The PDK used here is IHP SG13G2 with a modified .lib file: the timing, capacitance and power values were changed, while the .lef, .gds and wire RC files are unchanged. All results below are for the modified .lib, and differ from what the original PDK gives.

`src/rtl/bcd_to_binary.sv`:
```
// Serial packed-BCD to binary converter (reverse double-dabble, one bit per clock).
// Define BCD2BIN_INVALID_CHECK_EN to flag operands containing a nibble above 9.
module bcd_to_binary #(
    parameter int DIGITS = 9,
    parameter int BIN_W  = 30
) (
    input  logic                  clk,
    input  logic                  rst_n,
    input  logic                  start,
    input  logic [4*DIGITS-1:0]   bcd_in,
    output logic                  busy,
    output logic                  done,
    output logic [BIN_W-1:0]      bin_out,
    output logic                  err
);

    localparam int BCD_W = 4 * DIGITS;
    localparam int CNT_W = $clog2(BIN_W + 1);
    localparam logic [CNT_W-1:0] LAST = CNT_W'(BIN_W);

    typedef enum logic [1:0] {
        IDLE,
        SHIFT,
        FINISH
    } state_t;

    state_t             state;
    logic [BCD_W-1:0]   bcd_reg;
    logic [BIN_W-1:0]   bin_reg;
    logic [CNT_W-1:0]   cnt;
    logic [BCD_W-1:0]   bcd_next;
    logic [BIN_W-1:0]   bin_next;

    // Halving a BCD digit that received a carry-in of 10 leaves 8..12; subtract 3 to renormalise.
    function automatic logic [BCD_W-1:0] adjust(input logic [BCD_W-1:0] v);
        logic [BCD_W-1:0] r;
        r = v;
        for (int i = 0; i < DIGITS; i++) begin
            if (v[4*i +: 4] >= 4'd8)
                r[4*i +: 4] = v[4*i +: 4] - 4'd3;
        end
        return r;
    endfunction

`ifdef BCD2BIN_INVALID_CHECK_EN
    function automatic logic has_invalid(input logic [BCD_W-1:0] v);
        logic bad;
        bad = 1'b0;
        for (int i = 0; i < DIGITS; i++) begin
            if (v[4*i +: 4] > 4'd9)
                bad = 1'b1;
        end
        return bad;
    endfunction

    logic inv_reg;
    logic err_q;
    assign err = err_q;
`else
    assign err = 1'b0;
`endif

    always_comb begin
        bin_next = {bcd_reg[0], bin_reg[BIN_W-1:1]};
        bcd_next = adjust({1'b0, bcd_reg[BCD_W-1:1]});
    end

    always_ff @(posedge clk or negedge rst_n) begin
        if (!rst_n) begin
            state   <= IDLE;
            busy    <= 1'b0;
            done    <= 1'b0;
            bin_out <= '0;
            bcd_reg <= '0;
            bin_reg <= '0;
            cnt     <= '0;
`ifdef BCD2BIN_INVALID_CHECK_EN
            inv_reg <= 1'b0;
            err_q   <= 1'b0;
`endif
        end else begin
            done <= 1'b0;
            unique case (state)
                IDLE: begin
                    if (start) begin
                        bcd_reg <= bcd_in;
                        bin_reg <= '0;
                        cnt     <= '0;
                        busy    <= 1'b1;
                        state   <= SHIFT;
`ifdef BCD2BIN_INVALID_CHECK_EN
                        inv_reg <= has_invalid(bcd_in);
`endif
                    end
                end
                SHIFT: begin
                    if (cnt == LAST) begin
                        state <= FINISH;
                    end else begin
                        bcd_reg <= bcd_next;
                        bin_reg <= bin_next;
                        cnt     <= cnt + 1'b1;
                    end
                end
                FINISH: begin
`ifdef BCD2BIN_INVALID_CHECK_EN
                    bin_out <= inv_reg ? '0 : bin_reg;
                    err_q   <= inv_reg;
`else
                    bin_out <= bin_reg;
`endif
                    done  <= 1'b1;
                    busy  <= 1'b0;
                    state <= IDLE;
                end
                default: state <= IDLE;
            endcase
        end
    end

endmodule

```
`config.mk`:
```
export PLATFORM = ihp-sg13g2
export DESIGN_NAME = bcd_to_binary
export DESIGN_NICKNAME = d
export VERILOG_FILES = /design/src/rtl/bcd_to_binary.sv
export SDC_FILE = /design/constraint.sdc
export NUM_CORES = 1
export LEC_CHECK = 0
export BUFFER_PORTS_ARGS = -buffer_cell sg13g2_buf_2
export CORE_ASPECT_RATIO = 1.2
export CORE_MARGIN = 25
export CORE_UTILIZATION = 59
export CTS_BUF_LIST = sg13g2_buf_4 sg13g2_buf_8
export DETAILED_ROUTE_END_ITERATION = 12
export LIB_FILES = /design/modified/sg13g2_stdcell_typ_1p20V_25C.lib
export PLACE_DENSITY = 0.83
export SYNTH_ARGS = -nofsm -noshare
export SYNTH_HDL_FRONTEND = slang
export SYNTH_SLANG_ARGS = --single-unit
```
`constraint.sdc`:
```
create_clock -name clk -period 1.1 [get_ports clk]
set_input_delay 0.055 -clock clk [delete_from_list [all_inputs] [get_ports clk]]
set_output_delay 0.055 -clock clk [all_outputs]
set_load 0.03 [all_outputs]
```
`ihp-sg13g2_excerpts/config.mk`:
```
# Some lines of ihp-sg13g2/config.mk
# The design's config.mk overrides what is set with ?=.
export DONT_USE_CELLS += \
sg13g2_lgcp_1 \
sg13g2_sighold \
sg13g2_slgcp_1 \
sg13g2_dfrbp_2
export MIN_ROUTING_LAYER    ?= Metal2
export MAX_ROUTING_LAYER    ?= Metal5
```
`ihp-sg13g2_excerpts/tech.lef`:
```
# Some lines of ihp-sg13g2/lef/sg13g2_tech.lef
LAYER Metal2
  TYPE ROUTING ;
  DIRECTION VERTICAL ;
  PITCH 0.48 ;
  WIDTH 0.20 ;
END Metal2
LAYER Metal3
  TYPE ROUTING ;
  DIRECTION HORIZONTAL ;
  PITCH 0.42 ;
  WIDTH 0.20 ;
END Metal3
LAYER Metal4
  TYPE ROUTING ;
  DIRECTION VERTICAL ;
  PITCH 0.48 ;
  WIDTH 0.20 ;
END Metal4
LAYER Metal5
  TYPE ROUTING ;
  DIRECTION HORIZONTAL ;
  PITCH 0.42 ;
  WIDTH 0.20 ;
END Metal5
# Some lines of ihp-sg13g2/lef/sg13g2_stdcell.lef
SITE CoreSite
  CLASS CORE ;
  SIZE 0.48 BY 3.78 ;
END CoreSite
```
`ihp-sg13g2_excerpts/setRC.tcl`:
```
# Some lines of ihp-sg13g2/setRC.tcl
# kohm/um and pF/um, for estimates until the routed wires are extracted.
set_layer_rc -layer Metal2 -resistance 2.53519E-03 -capacitance 1.69121E-04
set_layer_rc -layer Metal3 -resistance 1.54329E-03 -capacitance 1.82832E-04
set_layer_rc -layer Metal4 -resistance 6.31424E-04 -capacitance 1.66454E-04
set_layer_rc -layer Metal5 -resistance 6.84051E-04 -capacitance 8.57431E-05
set_wire_rc -signal -resistance 2.07259E-03 -capacitance 1.73072E-04
set_wire_rc -clock -resistance 2.48603E-03 -capacitance 1.44812E-04
```
`ihp-sg13g2_excerpts/modified/cells.lib`:
```
/* modified .lib (not the original values) */
/* Excerpt of the modified library that the flow read. It holds, for a selection of cell families,
   the type with the most instances after synthesis. It also covers part of the worst setup path
   after synthesis. Some of that path's arcs have their delay table, with only the index points near
   the path's slews and loads. Where several tables fit an arc's edges, the slowest sets its delay;
   tables that set no delay on this path are left out. Further tables are examples, with their first
   few index points only. Everything else is left out. */
/* /design/modified/sg13g2_stdcell_typ_1p20V_25C.lib (modified) */
library (sg13g2_stdcell_typ_1p20V_25C) {
  delay_model : table_lookup;
  capacitive_load_unit (1,pf);
  leakage_power_unit : "1pW";
  time_unit : "1ns";
  voltage_unit : "1V";
  nom_voltage : 1.2;
  power_lut_template (POWER_7x7ds1) {
    variable_1 : input_transition_time;
    variable_2 : total_output_net_capacitance;
  }
  lu_table_template (TIMING_DELAY_7x7ds1) {
    variable_1 : input_net_transition;
    variable_2 : total_output_net_capacitance;
  }
  power_lut_template (passive_POWER_7x1ds1) {
    variable_1 : input_transition_time;
  }
  cell (sg13g2_a22oi_1) {
    area : 10.8486;
    cell_leakage_power : 68.0439;
    pin (Y) {
      direction : "output";
      function : "!((A1*A2)+(B1*B2))";
      max_capacitance : 0.3;
      timing () {
        related_pin : "A1";
        timing_sense : negative_unate;
        timing_type : combinational;
        cell_rise (TIMING_DELAY_7x7ds1) {
          index_1 ("0.0186, 0.0966, 0.174");
          index_2 ("0.001, 0.0234");
          values ( \
            "0.0519123, 0.178128", \
            "0.0787469, 0.210102", \
            "0.0947045, 0.236716" \
          );
        }
      }
    }
    pin (A1) {
      direction : "input";
      capacitance : 0.00434505;
    }
    pin (A2) {
      direction : "input";
      capacitance : 0.00433397;
    }
    pin (B1) {
      direction : "input";
      capacitance : 0.00425302;
    }
    pin (B2) {
      direction : "input";
      capacitance : 0.00422155;
    }
  }
  cell (sg13g2_and4_1) {
    area : 14.5152;
    cell_leakage_power : 80.5118;
    pin (X) {
      direction : "output";
      function : "(A*B*C*D)";
      max_capacitance : 0.3;
      timing () {
        related_pin : "A";
        timing_sense : positive_unate;
        timing_type : combinational;
        cell_rise (TIMING_DELAY_7x7ds1) {
          index_1 ("0.0186, 0.0966");
          index_2 ("0.001, 0.0234");
          values ( \
            "0.0762346, 0.131755", \
            "0.0963862, 0.152367" \
          );
        }
      }
    }
    pin (A) {
      direction : "input";
      capacitance : 0.00341247;
    }
    pin (B) {
      direction : "input";
      capacitance : 0.00359394;
    }
    pin (C) {
      direction : "input";
      capacitance : 0.00358731;
    }
    pin (D) {
      direction : "input";
      capacitance : 0.00359878;
    }
  }
  cell (sg13g2_buf_1) {
    area : 7.2576;
    cell_leakage_power : 52.9522;
    pin (X) {
      direction : "output";
      function : "A";
      max_capacitance : 0.3;
    }
    pin (A) {
      direction : "input";
      capacitance : 0.0026708;
    }
  }
  cell (sg13g2_buf_8) {
    area : 23.5872;
    pin (X) {
      direction : "output";
      function : "A";
      max_capacitance : 2.4;
      timing () {
        related_pin : "A";
        timing_sense : positive_unate;
        timing_type : combinational;
        cell_rise (TIMING_DELAY_7x7ds1) {
          index_1 ("0.0186, 0.0966, 0.174");
          index_2 ("0.001, 0.1872");
          values ( \
            "0.0419028, 0.0965332", \
            "0.0702589, 0.125771", \
            "0.088707, 0.145692" \
          );
        }
      }
    }
    pin (A) {
      direction : "input";
      capacitance : 0.0101076;
    }
  }
  cell (sg13g2_dfrbpq_1) {
    area : 48.9888;
    cell_leakage_power : 403.308;
    pin (Q) {
      direction : "output";
      function : "IQ";
      max_capacitance : 0.3;
      timing () {
        related_pin : "CLK";
        timing_sense : non_unate;
        timing_type : rising_edge;
        cell_rise (TIMING_DELAY_7x7ds1) {
          index_1 ("0.0186, 0.0966");
          index_2 ("0.001, 0.0234");
          values ( \
            "0.112545, 0.15952", \
            "0.139596, 0.186985" \
          );
        }
      }
    }
    pin (CLK) {
      direction : "input";
      capacitance : 0.00332362;
      internal_power () {
        rise_power (passive_POWER_7x1ds1) {
          index_1 ("0.0186, 0.0966, 0.174");
          values ( \
            "0.00740136, 0.00714254, 0.00716022" \
          );
        }
      }
    }
    pin (D) {
      direction : "input";
      capacitance : 0.00170354;
    }
    pin (RESET_B) {
      direction : "input";
      capacitance : 0.00610399;
    }
    ff (IQ,IQN) {
      clear : "RESET_B'";
      clocked_on : "CLK";
      next_state : "D";
    }
  }
  cell (sg13g2_inv_1) {
    area : 5.4432;
    cell_leakage_power : 42.8422;
    pin (Y) {
      direction : "output";
      function : "!(A)";
      max_capacitance : 0.3;
      timing () {
        related_pin : "A";
        timing_sense : negative_unate;
        timing_type : combinational;
        cell_rise (TIMING_DELAY_7x7ds1) {
          index_1 ("0.0186, 0.0966, 0.174");
          index_2 ("0.001, 0.0234, 0.039");
          values ( \
            "0.0160405, 0.0662196, 0.0999469", \
            "0.0310701, 0.0993556, 0.134427", \
            "0.0385783, 0.125603, 0.164765" \
          );
        }
      }
    }
    pin (A) {
      direction : "input";
      capacitance : 0.0028101;
    }
  }
  cell (sg13g2_mux2_1) {
    area : 18.144;
    cell_leakage_power : 140.413;
    pin (X) {
      direction : "output";
      function : "(!S*A0)+(S*A1)";
      max_capacitance : 0.3;
      timing () {
        related_pin : "A1";
        timing_sense : positive_unate;
        timing_type : combinational;
        cell_fall (TIMING_DELAY_7x7ds1) {
          index_1 ("0.0186, 0.0966");
          index_2 ("0.001, 0.0234, 0.039");
          values ( \
            "0.0940837, 0.166615, 0.203006", \
            "0.124815, 0.198304, 0.234885" \
          );
        }
      }
      timing () {
        related_pin : "S";
        timing_sense : negative_unate;
        timing_type : combinational;
        when : "(A0 * !A1)";
        cell_fall (TIMING_DELAY_7x7ds1) {
          index_1 ("0.0186, 0.0966");
          index_2 ("0.001, 0.0234, 0.039");
          values ( \
            "0.134449, 0.198543, 0.233587", \
            "0.166832, 0.230857, 0.266019" \
          );
        }
      }
      internal_power () {
        related_pin : "S";
        rise_power (POWER_7x7ds1) {
          index_1 ("0.0186, 0.0966, 0.174");
          index_2 ("0.001, 0.0234, 0.039");
          values ( \
            "0.00735218, 0.00766047, 0.00768274", \
            "0.0072782, 0.00757085, 0.00761816", \
            "0.00725293, 0.00748823, 0.00753813" \
          );
        }
      }
    }
    pin (A0) {
      direction : "input";
      capacitance : 0.00367033;
    }
    pin (A1) {
      direction : "input";
      capacitance : 0.00380769;
    }
    pin (S) {
      direction : "input";
      capacitance : 0.00666641;
    }
  }
  cell (sg13g2_nand2_1) {
    area : 7.2576;
    cell_leakage_power : 38.1854;
    pin (Y) {
      direction : "output";
      function : "!(A*B)";
      max_capacitance : 0.3;
      timing () {
        related_pin : "A";
        timing_sense : negative_unate;
        timing_type : combinational;
        cell_rise (TIMING_DELAY_7x7ds1) {
          index_1 ("0.0186, 0.0966, 0.174");
          index_2 ("0.001, 0.0234, 0.039");
          values ( \
            "0.0131764, 0.050379, 0.0754557", \
            "0.0253492, 0.0751175, 0.101089", \
            "0.031424, 0.0947186, 0.123792" \
          );
        }
      }
    }
    pin (A) {
      direction : "input";
      capacitance : 0.00305909;
    }
    pin (B) {
      direction : "input";
      capacitance : 0.00315681;
    }
  }
  cell (sg13g2_nor2_1) {
    area : 7.2576;
    cell_leakage_power : 53.071;
    pin (Y) {
      direction : "output";
      function : "!(A+B)";
      max_capacitance : 0.3;
    }
    pin (A) {
      direction : "input";
      capacitance : 0.00301027;
    }
    pin (B) {
      direction : "input";
      capacitance : 0.00288987;
    }
  }
  cell (sg13g2_nor2b_1) {
    area : 9.072;
    pin (Y) {
      direction : "output";
      function : "!(A+!B_N)";
      max_capacitance : 0.3;
      timing () {
        related_pin : "B_N";
        timing_sense : positive_unate;
        timing_type : combinational;
        cell_rise (TIMING_DELAY_7x7ds1) {
          index_1 ("0.0186, 0.0966");
          index_2 ("0.001, 0.0234");
          values ( \
            "0.0553558, 0.156463", \
            "0.0811803, 0.182478" \
          );
        }
      }
    }
    pin (A) {
      direction : "input";
      capacitance : 0.00289425;
    }
    pin (B_N) {
      direction : "input";
      capacitance : 0.00224327;
    }
  }
  cell (sg13g2_o21ai_1) {
    area : 9.072;
    cell_leakage_power : 77.2504;
    pin (Y) {
      direction : "output";
      function : "!((A1+A2)*B1)";
      max_capacitance : 0.3;
      timing () {
        related_pin : "A1";
        timing_sense : negative_unate;
        timing_type : combinational;
        cell_rise (TIMING_DELAY_7x7ds1) {
          index_1 ("0.0186, 0.0966");
          index_2 ("0.001, 0.0234");
          values ( \
            "0.0681783, 0.2281", \
            "0.0972553, 0.261153" \
          );
        }
      }
      internal_power () {
        related_pin : "B1";
        rise_power (POWER_7x7ds1) {
          index_1 ("0.0186, 0.0966, 0.174");
          index_2 ("0.001, 0.0234, 0.039");
          values ( \
            "0.00150174, 0.00195714, 0.00195038", \
            "0.00136574, 0.00174785, 0.0017824", \
            "0.00149723, 0.00161957, 0.00174049" \
          );
        }
      }
    }
    pin (A1) {
      direction : "input";
      capacitance : 0.00350641;
    }
    pin (A2) {
      direction : "input";
      capacitance : 0.00347422;
    }
    pin (B1) {
      direction : "input";
      capacitance : 0.00333802;
    }
  }
  cell (sg13g2_or2_1) {
    area : 9.072;
    cell_leakage_power : 55.1496;
    pin (X) {
      direction : "output";
      function : "(A+B)";
      max_capacitance : 0.3;
      timing () {
        related_pin : "A";
        timing_sense : positive_unate;
        timing_type : combinational;
        cell_rise (TIMING_DELAY_7x7ds1) {
          index_1 ("0.0186, 0.0966, 0.174");
          index_2 ("0.001, 0.0234");
          values ( \
            "0.038893, 0.0844153", \
            "0.064536, 0.110419", \
            "0.0810729, 0.127556" \
          );
        }
      }
    }
    pin (A) {
      direction : "input";
      capacitance : 0.00303656;
    }
    pin (B) {
      direction : "input";
      capacitance : 0.00282546;
    }
  }
  cell (sg13g2_tielo) {
    area : 7.2576;
    cell_leakage_power : 28.924;
    pin (L_LO) {
      direction : "output";
      function : "0";
    }
  }
  cell (sg13g2_xnor2_1) {
    area : 14.5152;
    cell_leakage_power : 89.5928;
    pin (Y) {
      direction : "output";
      function : "!(A^B)";
      max_capacitance : 0.3;
      timing () {
        related_pin : "A";
        timing_sense : non_unate;
        timing_type : combinational;
        cell_rise (TIMING_DELAY_7x7ds1) {
          index_1 ("0.0186, 0.0966, 0.174");
          index_2 ("0.001, 0.0234, 0.039");
          values ( \
            "0.0533082, 0.182687, 0.27082", \
            "0.080299, 0.214211, 0.302701", \
            "0.0970663, 0.24144, 0.330694" \
          );
        }
      }
    }
    pin (A) {
      direction : "input";
      capacitance : 0.00809538;
    }
    pin (B) {
      direction : "input";
      capacitance : 0.00732717;
    }
  }
}
```
(results with the modified .lib)
Word-level counts from Yosys, hierarchy flattened
Cells that the tools add are included.
- add/sub/neg operators: 9
- $lt $le $gt $ge: 8
- equality and inequality tests: 6
- multiplexer cells: 23
- reductions and logical operators: 6
- operators by type and width (operator ; number):
    36-bit two-way mux ; 2
    36-bit case mux with 2 select lines ; 1
    30-bit two-way mux ; 2
    30-bit case mux with 2 select lines ; 1
    4-bit greater-or-equal comparator, second input constant ; 8
    4-bit two-way mux ; 8
    4-bit by 2-bit subtractor with 4-bit output, second input constant ; 8
    5-bit two-way mux ; 2
    5-bit case mux with 2 select lines ; 1
    2-bit != test, second input constant ; 3
    5-bit by 1-bit adder with 5-bit output, second input constant ; 1
    5-bit == test, second input constant ; 1
    2-bit two-way mux ; 2
    2-bit case mux with 2 select lines ; 1
    2-bit AND reduction ; 2
    2-bit nonzero test ; 2
    3-bit AND reduction ; 1
    2-bit by 1-bit == test with 1-bit output, second input constant ; 1
    2-bit == test, second input constant ; 1
    2-bit zero test ; 1
    1-bit two-way mux ; 2
    1-bit case mux with 2 select lines ; 1
- flip-flop bits (word level): 105
- input bits: 39
- output and inout port bits: 33
- logic and storage cells: 59

Logic depth before layout (Yosys ltp)
- depth in word-level cells: 4
- mapped depth: 8
- depth with buffers taken out: 4

Worst setup path after synthesis
OpenSTA, ideal clock, no wires.
- kind: register to register
- start point: reg state[0]
- end point: reg bcd_reg[34]
- library setup time: 0.088 ns
- data arrival time: 0.712 ns
- slack: 0.300 ns
- stages on the path, launching flop included: 7
- path buffers: 3
- clock period less this slack: 0.800 ns
- cells stage by stage: dfrbpq_1 > buf_8 > nor2b_1 > buf_2 > buf_2 > mux2_1 > mux2_1
- word-level cells in the longest chain between the ends: 3
- RTL lines (what ; RTL line ; source):
    start: declaration ; 27 ; state_t state;
    start signal: assignment ; 70 ; state <= IDLE;
    start signal: assignment ; 90 ; state <= SHIFT;
    start signal: assignment ; 98 ; state <= FINISH;
    2-bit by 1-bit == test with 1-bit output / 2-bit zero test (equally long branches) ; 83 ; unique case (state)
    2-bit != test (no source line) / 2-bit nonzero test (equally long branches) ; n/a ;
    3-bit AND reduction (no source line) ; n/a ;
    end signal: assignment ; 86 ; bcd_reg <= bcd_in;
    end signal: assignment ; 100 ; bcd_reg <= bcd_next;
    end: declaration ; 28 ; logic [BCD_W-1:0] bcd_reg;
Several ways; a longest one is shown, not always the timed one.
A chain may end at the register's enable or synchronous reset.

Final worst setup path
- start point: reg state[0]
- end point: reg bcd_reg[2]
Same word-level chain as after synthesis.

Use of the excerpt's cells after synthesis
- cells by type (cell ; number ; area (sq um)):
    dfrbpq_1 ; 105 ; 5143.8
    o21ai_1 ; 92 ; 834.6
    nand2_1 ; 65 ; 471.7
    inv_1 ; 60 ; 326.6
    mux2_1 ; 31 ; 562.5
    buf_1 ; 29 ; 210.5
    xnor2_1 ; 16 ; 232.2
    nor2_1 ; 13 ; 94.3
    a22oi_1 ; 11 ; 119.3
    and4_1 ; 8 ; 116.1
    or2_1 ; 5 ; 45.4
    nor2b_1 ; 4 ; 36.3
    buf_8 ; 3 ; 70.8
    tielo ; 1 ; 7.3
    other types (14) ; 119 ; 1264.6
    all cells ; 562 ; 9536.1

Worst setup path after synthesis, arc by arc
OpenSTA, ideal clock, no wires.
- kind: register to register
- clock arrival at the launching flip-flop: 0.0000 ns
- arc by arc (cell ; timing arc ; transitions ; input transition (ns) ; fanout ; load capacitance (pF) ; cell delay (ns) ; output arrival (ns)):
    dfrbpq_1 ; CLK -> Q ; rise -> rise ; 0.0000 ; 1 ; 0.0103 ; 0.1255 ; 0.1255
    buf_8 ; A -> X ; rise -> rise ; 0.0380 ; 9 ; 0.0256 ; 0.0562 ; 0.1817
    nor2b_1 ; B_N -> Y ; rise -> rise ; 0.0203 ; 1 ; 0.0031 ; 0.0656 ; 0.2473
    buf_2 ; A -> X ; rise -> rise ; 0.0361 ; 10 ; 0.0391 ; 0.0923 ; 0.3396
    buf_2 ; A -> X ; rise -> rise ; 0.0670 ; 10 ; 0.0408 ; 0.1056 ; 0.4452
    mux2_1 ; S -> X ; rise -> fall ; 0.0697 ; 1 ; 0.0038 ; 0.1635 ; 0.6087
    mux2_1 ; A1 -> X ; fall -> fall ; 0.0365 ; 1 ; 0.0017 ; 0.1034 ; 0.7122
- data arrival time: 0.7122 ns
- required time: 1.0124 ns
- slack: 0.3002 ns

(results with the modified .lib)
==> run summary <==
The count of nets left with antenna violations once routing finished came out at 0. TritonCTS built the clock tree. The logs give 0.01075 mm² for the post-route standard cell area excluding fillers and 717 for the number of nets at the end of the flow. Entering global routing, the biggest net connects 17 pins. The number of global-route vias before repair came out at 4,441. The H-tree generated during clock tree synthesis spans 4 levels. For the max-cap violation count, the log shows 0. The count of state elements after synthesis is 105, and the total number of vias is 4,536. The total standard cell area after synthesis was 0.009536 mm². The first TritonRoute pass finished after 6 iterations. Dividing the synthesized area by the synthesized cell count gives 16.97 µm².

Dividing the final minimum period by the clock period gives 88.69%. The height of the die was 189.3 µm; the total power divided by cell area was 1067 mW/mm². The run gives 12.26 mV as the worst-case vdd ir drop. The type of the most critical hold path was input pin to flip-flop. Summed over all nets, wire length on Metal4 after detailed routing comes to 960 µm.

The run gives 7.923% as the total routing usage reported by global routing. Once detailed placement completed, the half-perimeter wirelength came to 14,380 µm. The run gives 0 as the number of failing hold endpoints at the final stage. For the total placed instance area, the log shows 0.01029 mm². The analysis attributes to net switching a power of 4.006 mW. The logs give 9580 µm for the routed length on Metal2 and 68.60% for the final design utilization. In this run the tightest slew margin relative to its limit is 91.14%. The tree is rooted in a buf_4.

The number of gates resized after CTS was 0. The register with the most flip-flops in the layout has 36 of them. At the worst endpoint, the arrival time is 1.15 ns.

The critical path startpoint is state[0]$_DFFE_PN0P_. At the pin with the least slew margin, the transition time is 0.2221 ns. The clock network is responsible for 19.6% of the overall power. The clock-pin slew on the worst setup and hold paths is 0.03 ns. The clock arrives with 0.002753 ns of skew.

The synthesized instance count came out at 562. Registers are responsible for 48.0% of the overall power. The number of antenna violations at the first check in global routing is 0. Setup repair after global routing left no endpoint under its margin. The final layout contains routed wiring with a total length of 18,360 µm. Setup violations remaining at the end of the flow were counted as 0. The final weighted congestion in routability-driven placement is 0.4861, and the share of synthesized area occupied by flip-flops and latches is 53.94%. After detailed placement, the design holds a cell count of 657. The critical path data required time was 1.28 ns; the share of the synthesized area in the top cell type was 53.94%. For the number of buffers inserted by post-CTS setup repair, the log shows 0. The tools report the number of top-level pins as 72. The first global-routing pass estimated 29,090 µm of wire. The run gives 1 as the yosys synthesis warning count. For the number of max-fanout violations in the final report, the log shows 1. The diode insertion count for antenna repair was 0. Subtracting the final worst setup slack from the clock period gives 0.9756 ns.

Hold timing on the final database bottoms out at a slack of 0.02049 ns. Counting distinct cell types in the post-synthesis netlist gives 28. During tapcell insertion the tool placed 0 well taps. STA classifies the critical path endpoint as a flip-flop. For this configuration, the core starts out at a cell density of 60.83%. In this run, the number of DRC markers left after iteration 0 of detailed routing was 415.

The routed length per instance came out at 26.87 µm. The DRC violations left is 0. For the core area, the log shows 0.01568 mm².

Port buffering added 70 buffers. Timing would allow up to 1025 MHz. The layout has 706 filler cells. The run gives 0 ns as the post-route setup TNS. The most used flip-flop cell after synthesis is dfrbpq_1. After floorplanning, the core was divided into 36 placement rows.

The kind of start point of the critical path is a flip-flop. The longest clock path from root to sink contains 2 buffers. The total leakage power was 206.4 nW; the number of nets in the synthesized netlist was 601.

The share of final-layout standard cells stronger than drive strength 1 was 15.37%. The run finished, with violations left. The tools report the clock insertion delay at the later pin of the skew report as 0.26 ns. TritonCTS created 17 clock buffers. Excluding fillers, the count of instances in the completed layout stands at 683.

In the post-synthesis netlist, the biggest area contributors are dfrbpq_1 (54%), o21ai_1 (8.8%), mux2_1 (5.9%). The synthesized design spends more area on one cell type than any other, namely dfrbpq_1. The switching portion of total power works out to 34.90%. The run gives 0.03143 mm² as the floorplan die area. The final reports fail on fanout limit. The critical path in this run is classified as flip-flop to flip-flop. The peak fanout along the critical path was 7; the reg-to-reg setup timing slack was 0.12 ns. From synthesis to final layout, the design area changed by 12.77%.

After detailed routing, the Metal3 layer carries 7797 µm of wire. The average vias per placed instance is 6.641, and the remaining global-route overflow is 0. The startpoint of the lowest-slack register-to-register path is state[0]$_DFFE_PN0P_.

The run gives 32.4% as the fraction of power consumed by combinational cells. The die outline width is 166.1 µm. The tools report the origin of the worst min-delay path as bcd_in[11].

The tree built by TritonCTS fans out to 105 sinks. The internal power contribution was 7.471 mW; the max-slew violation total from the final report was 0.
[critical path, stage by stage, from the launching register on]
cell and delay [ns]:
dfrbpq_1 0.16, buf_1 0.11, nand2b_1 0.13, buf_4 0.10
buf_1 0.07, a221oi_1 0.18, mux2_1 0.13
[cells by family (layout without fill, tap and decap cells)]
| logic type | count (synthesis) | count (layout) | synth area share, % |
|---|---|---|---|
| AO/OA/AOI/OAI | 122 | 122 | 12.32 |
| XOR/XNOR | 17 | 17 | 2.588 |
| buffers and inverters | 112 | 233 | 8.600 |
| flip-flops | 105 | 105 | 53.94 |
| multiplexers | 31 | 31 | 5.898 |
| other | 1 | 1 | 0.07611 |
| AND/OR/NAND/NOR | 174 | 174 | 16.57 |
[cell usage in the layout, fill, tap and decap left out, types with 2 or more instances in the layout]
master / n
mux2_1: 31
nand2_1: 65
nor3_1: 9
buf_8: 16
buf_1: 61
inv_1: 67
and4_1: 8
a21oi_1: 10
a22oi_1: 11
xnor2_1: 16
buf_2: 80
buf_4: 6
nand2b_1: 2
nand4_1: 39
nand3b_1: 5
a221oi_1: 8
o21ai_1: 92
dlygate4sd3_1: 2
nor2b_1: 4
dfrbpq_1: 105
nand3_1: 22
nor2_1: 13
or2_1: 5
[Yosys cell counts (2+ instances only)]
master	n
dfrbpq_1	105
o21ai_1	92
nand2_1	65
inv_1	60
nand4_1	39
mux2_1	31
buf_1	29
nand3_1	22
xnor2_1	16
buf_2	13
nor2_1	13
a22oi_1	11
a21oi_1	10
nor3_1	9
a221oi_1	8
and4_1	8
buf_4	6
nand3b_1	5
or2_1	5
nor2b_1	4
buf_8	3
nand2b_1	2
[power by group through the flow]
stage,registers [mW],clock network (mW),logic (mW)
after floorplan,5.26,0,2.94
after global placement,5.46,0,3.50
after detailed placement,5.51,0,3.66
after CTS,5.49,2.28,3.70
after global routing,5.62,2.43,4.15
final,5.50,2.25,3.72
[final timing paths]
kind	depth (start not counted)	endpoint
max in group asynchronous	4	bin_reg[4]$_DFFE_PN0P_
worst max register to register	6	bcd_reg[2]$_DFFE_PN0P_
worst min register to register	2	bin_out[14]$_DFFE_PN0P_
min in group asynchronous	2	bin_out[24]$_DFFE_PN0P_
worst max-delay path	6	bcd_reg[2]$_DFFE_PN0P_
worst min-delay path	4	bcd_reg[11]$_DFFE_PN0P_
[routing by layer]
layer   global-route usage, %  vias up  share of wire (%)
Metal1                      -     2237                  -
Metal2                  21.17     2119                 52
Metal5                      0        -              0.093
Metal3                  11.47      174                 42
Metal4                 0.2123        6                5.2
[per-stage QoR]
step	power, mW	setup WS (ns)
2_1_floorplan	8.193	0.3002
3_3_place_gp	8.960	0.2214
3_5_place_dp	9.179	0.1615
4_1_cts	11.47	0.1499
5_1_grt	12.20	0.08293
6_report	11.48	0.1244
[final cells by class]
class	count	area (µm²)	area share [%]
clock buffers	17	391.9	3.644
repair buffers	148	1274	11.84
multi-input cells	344	3565	33.15
inverters	61	333.9	3.104
clock inverters	7	38.10	0.3543
tie cells	1	7.258	0.06749
flip-flops and latches	105	5144	47.83
[repair_timing]
item | CTS | global route
hold buffers | 2 | 0
setup endpoints to repair | 0 | 0
hold endpoints to repair | 2 | 0
(Power assumes the default switching activity.)
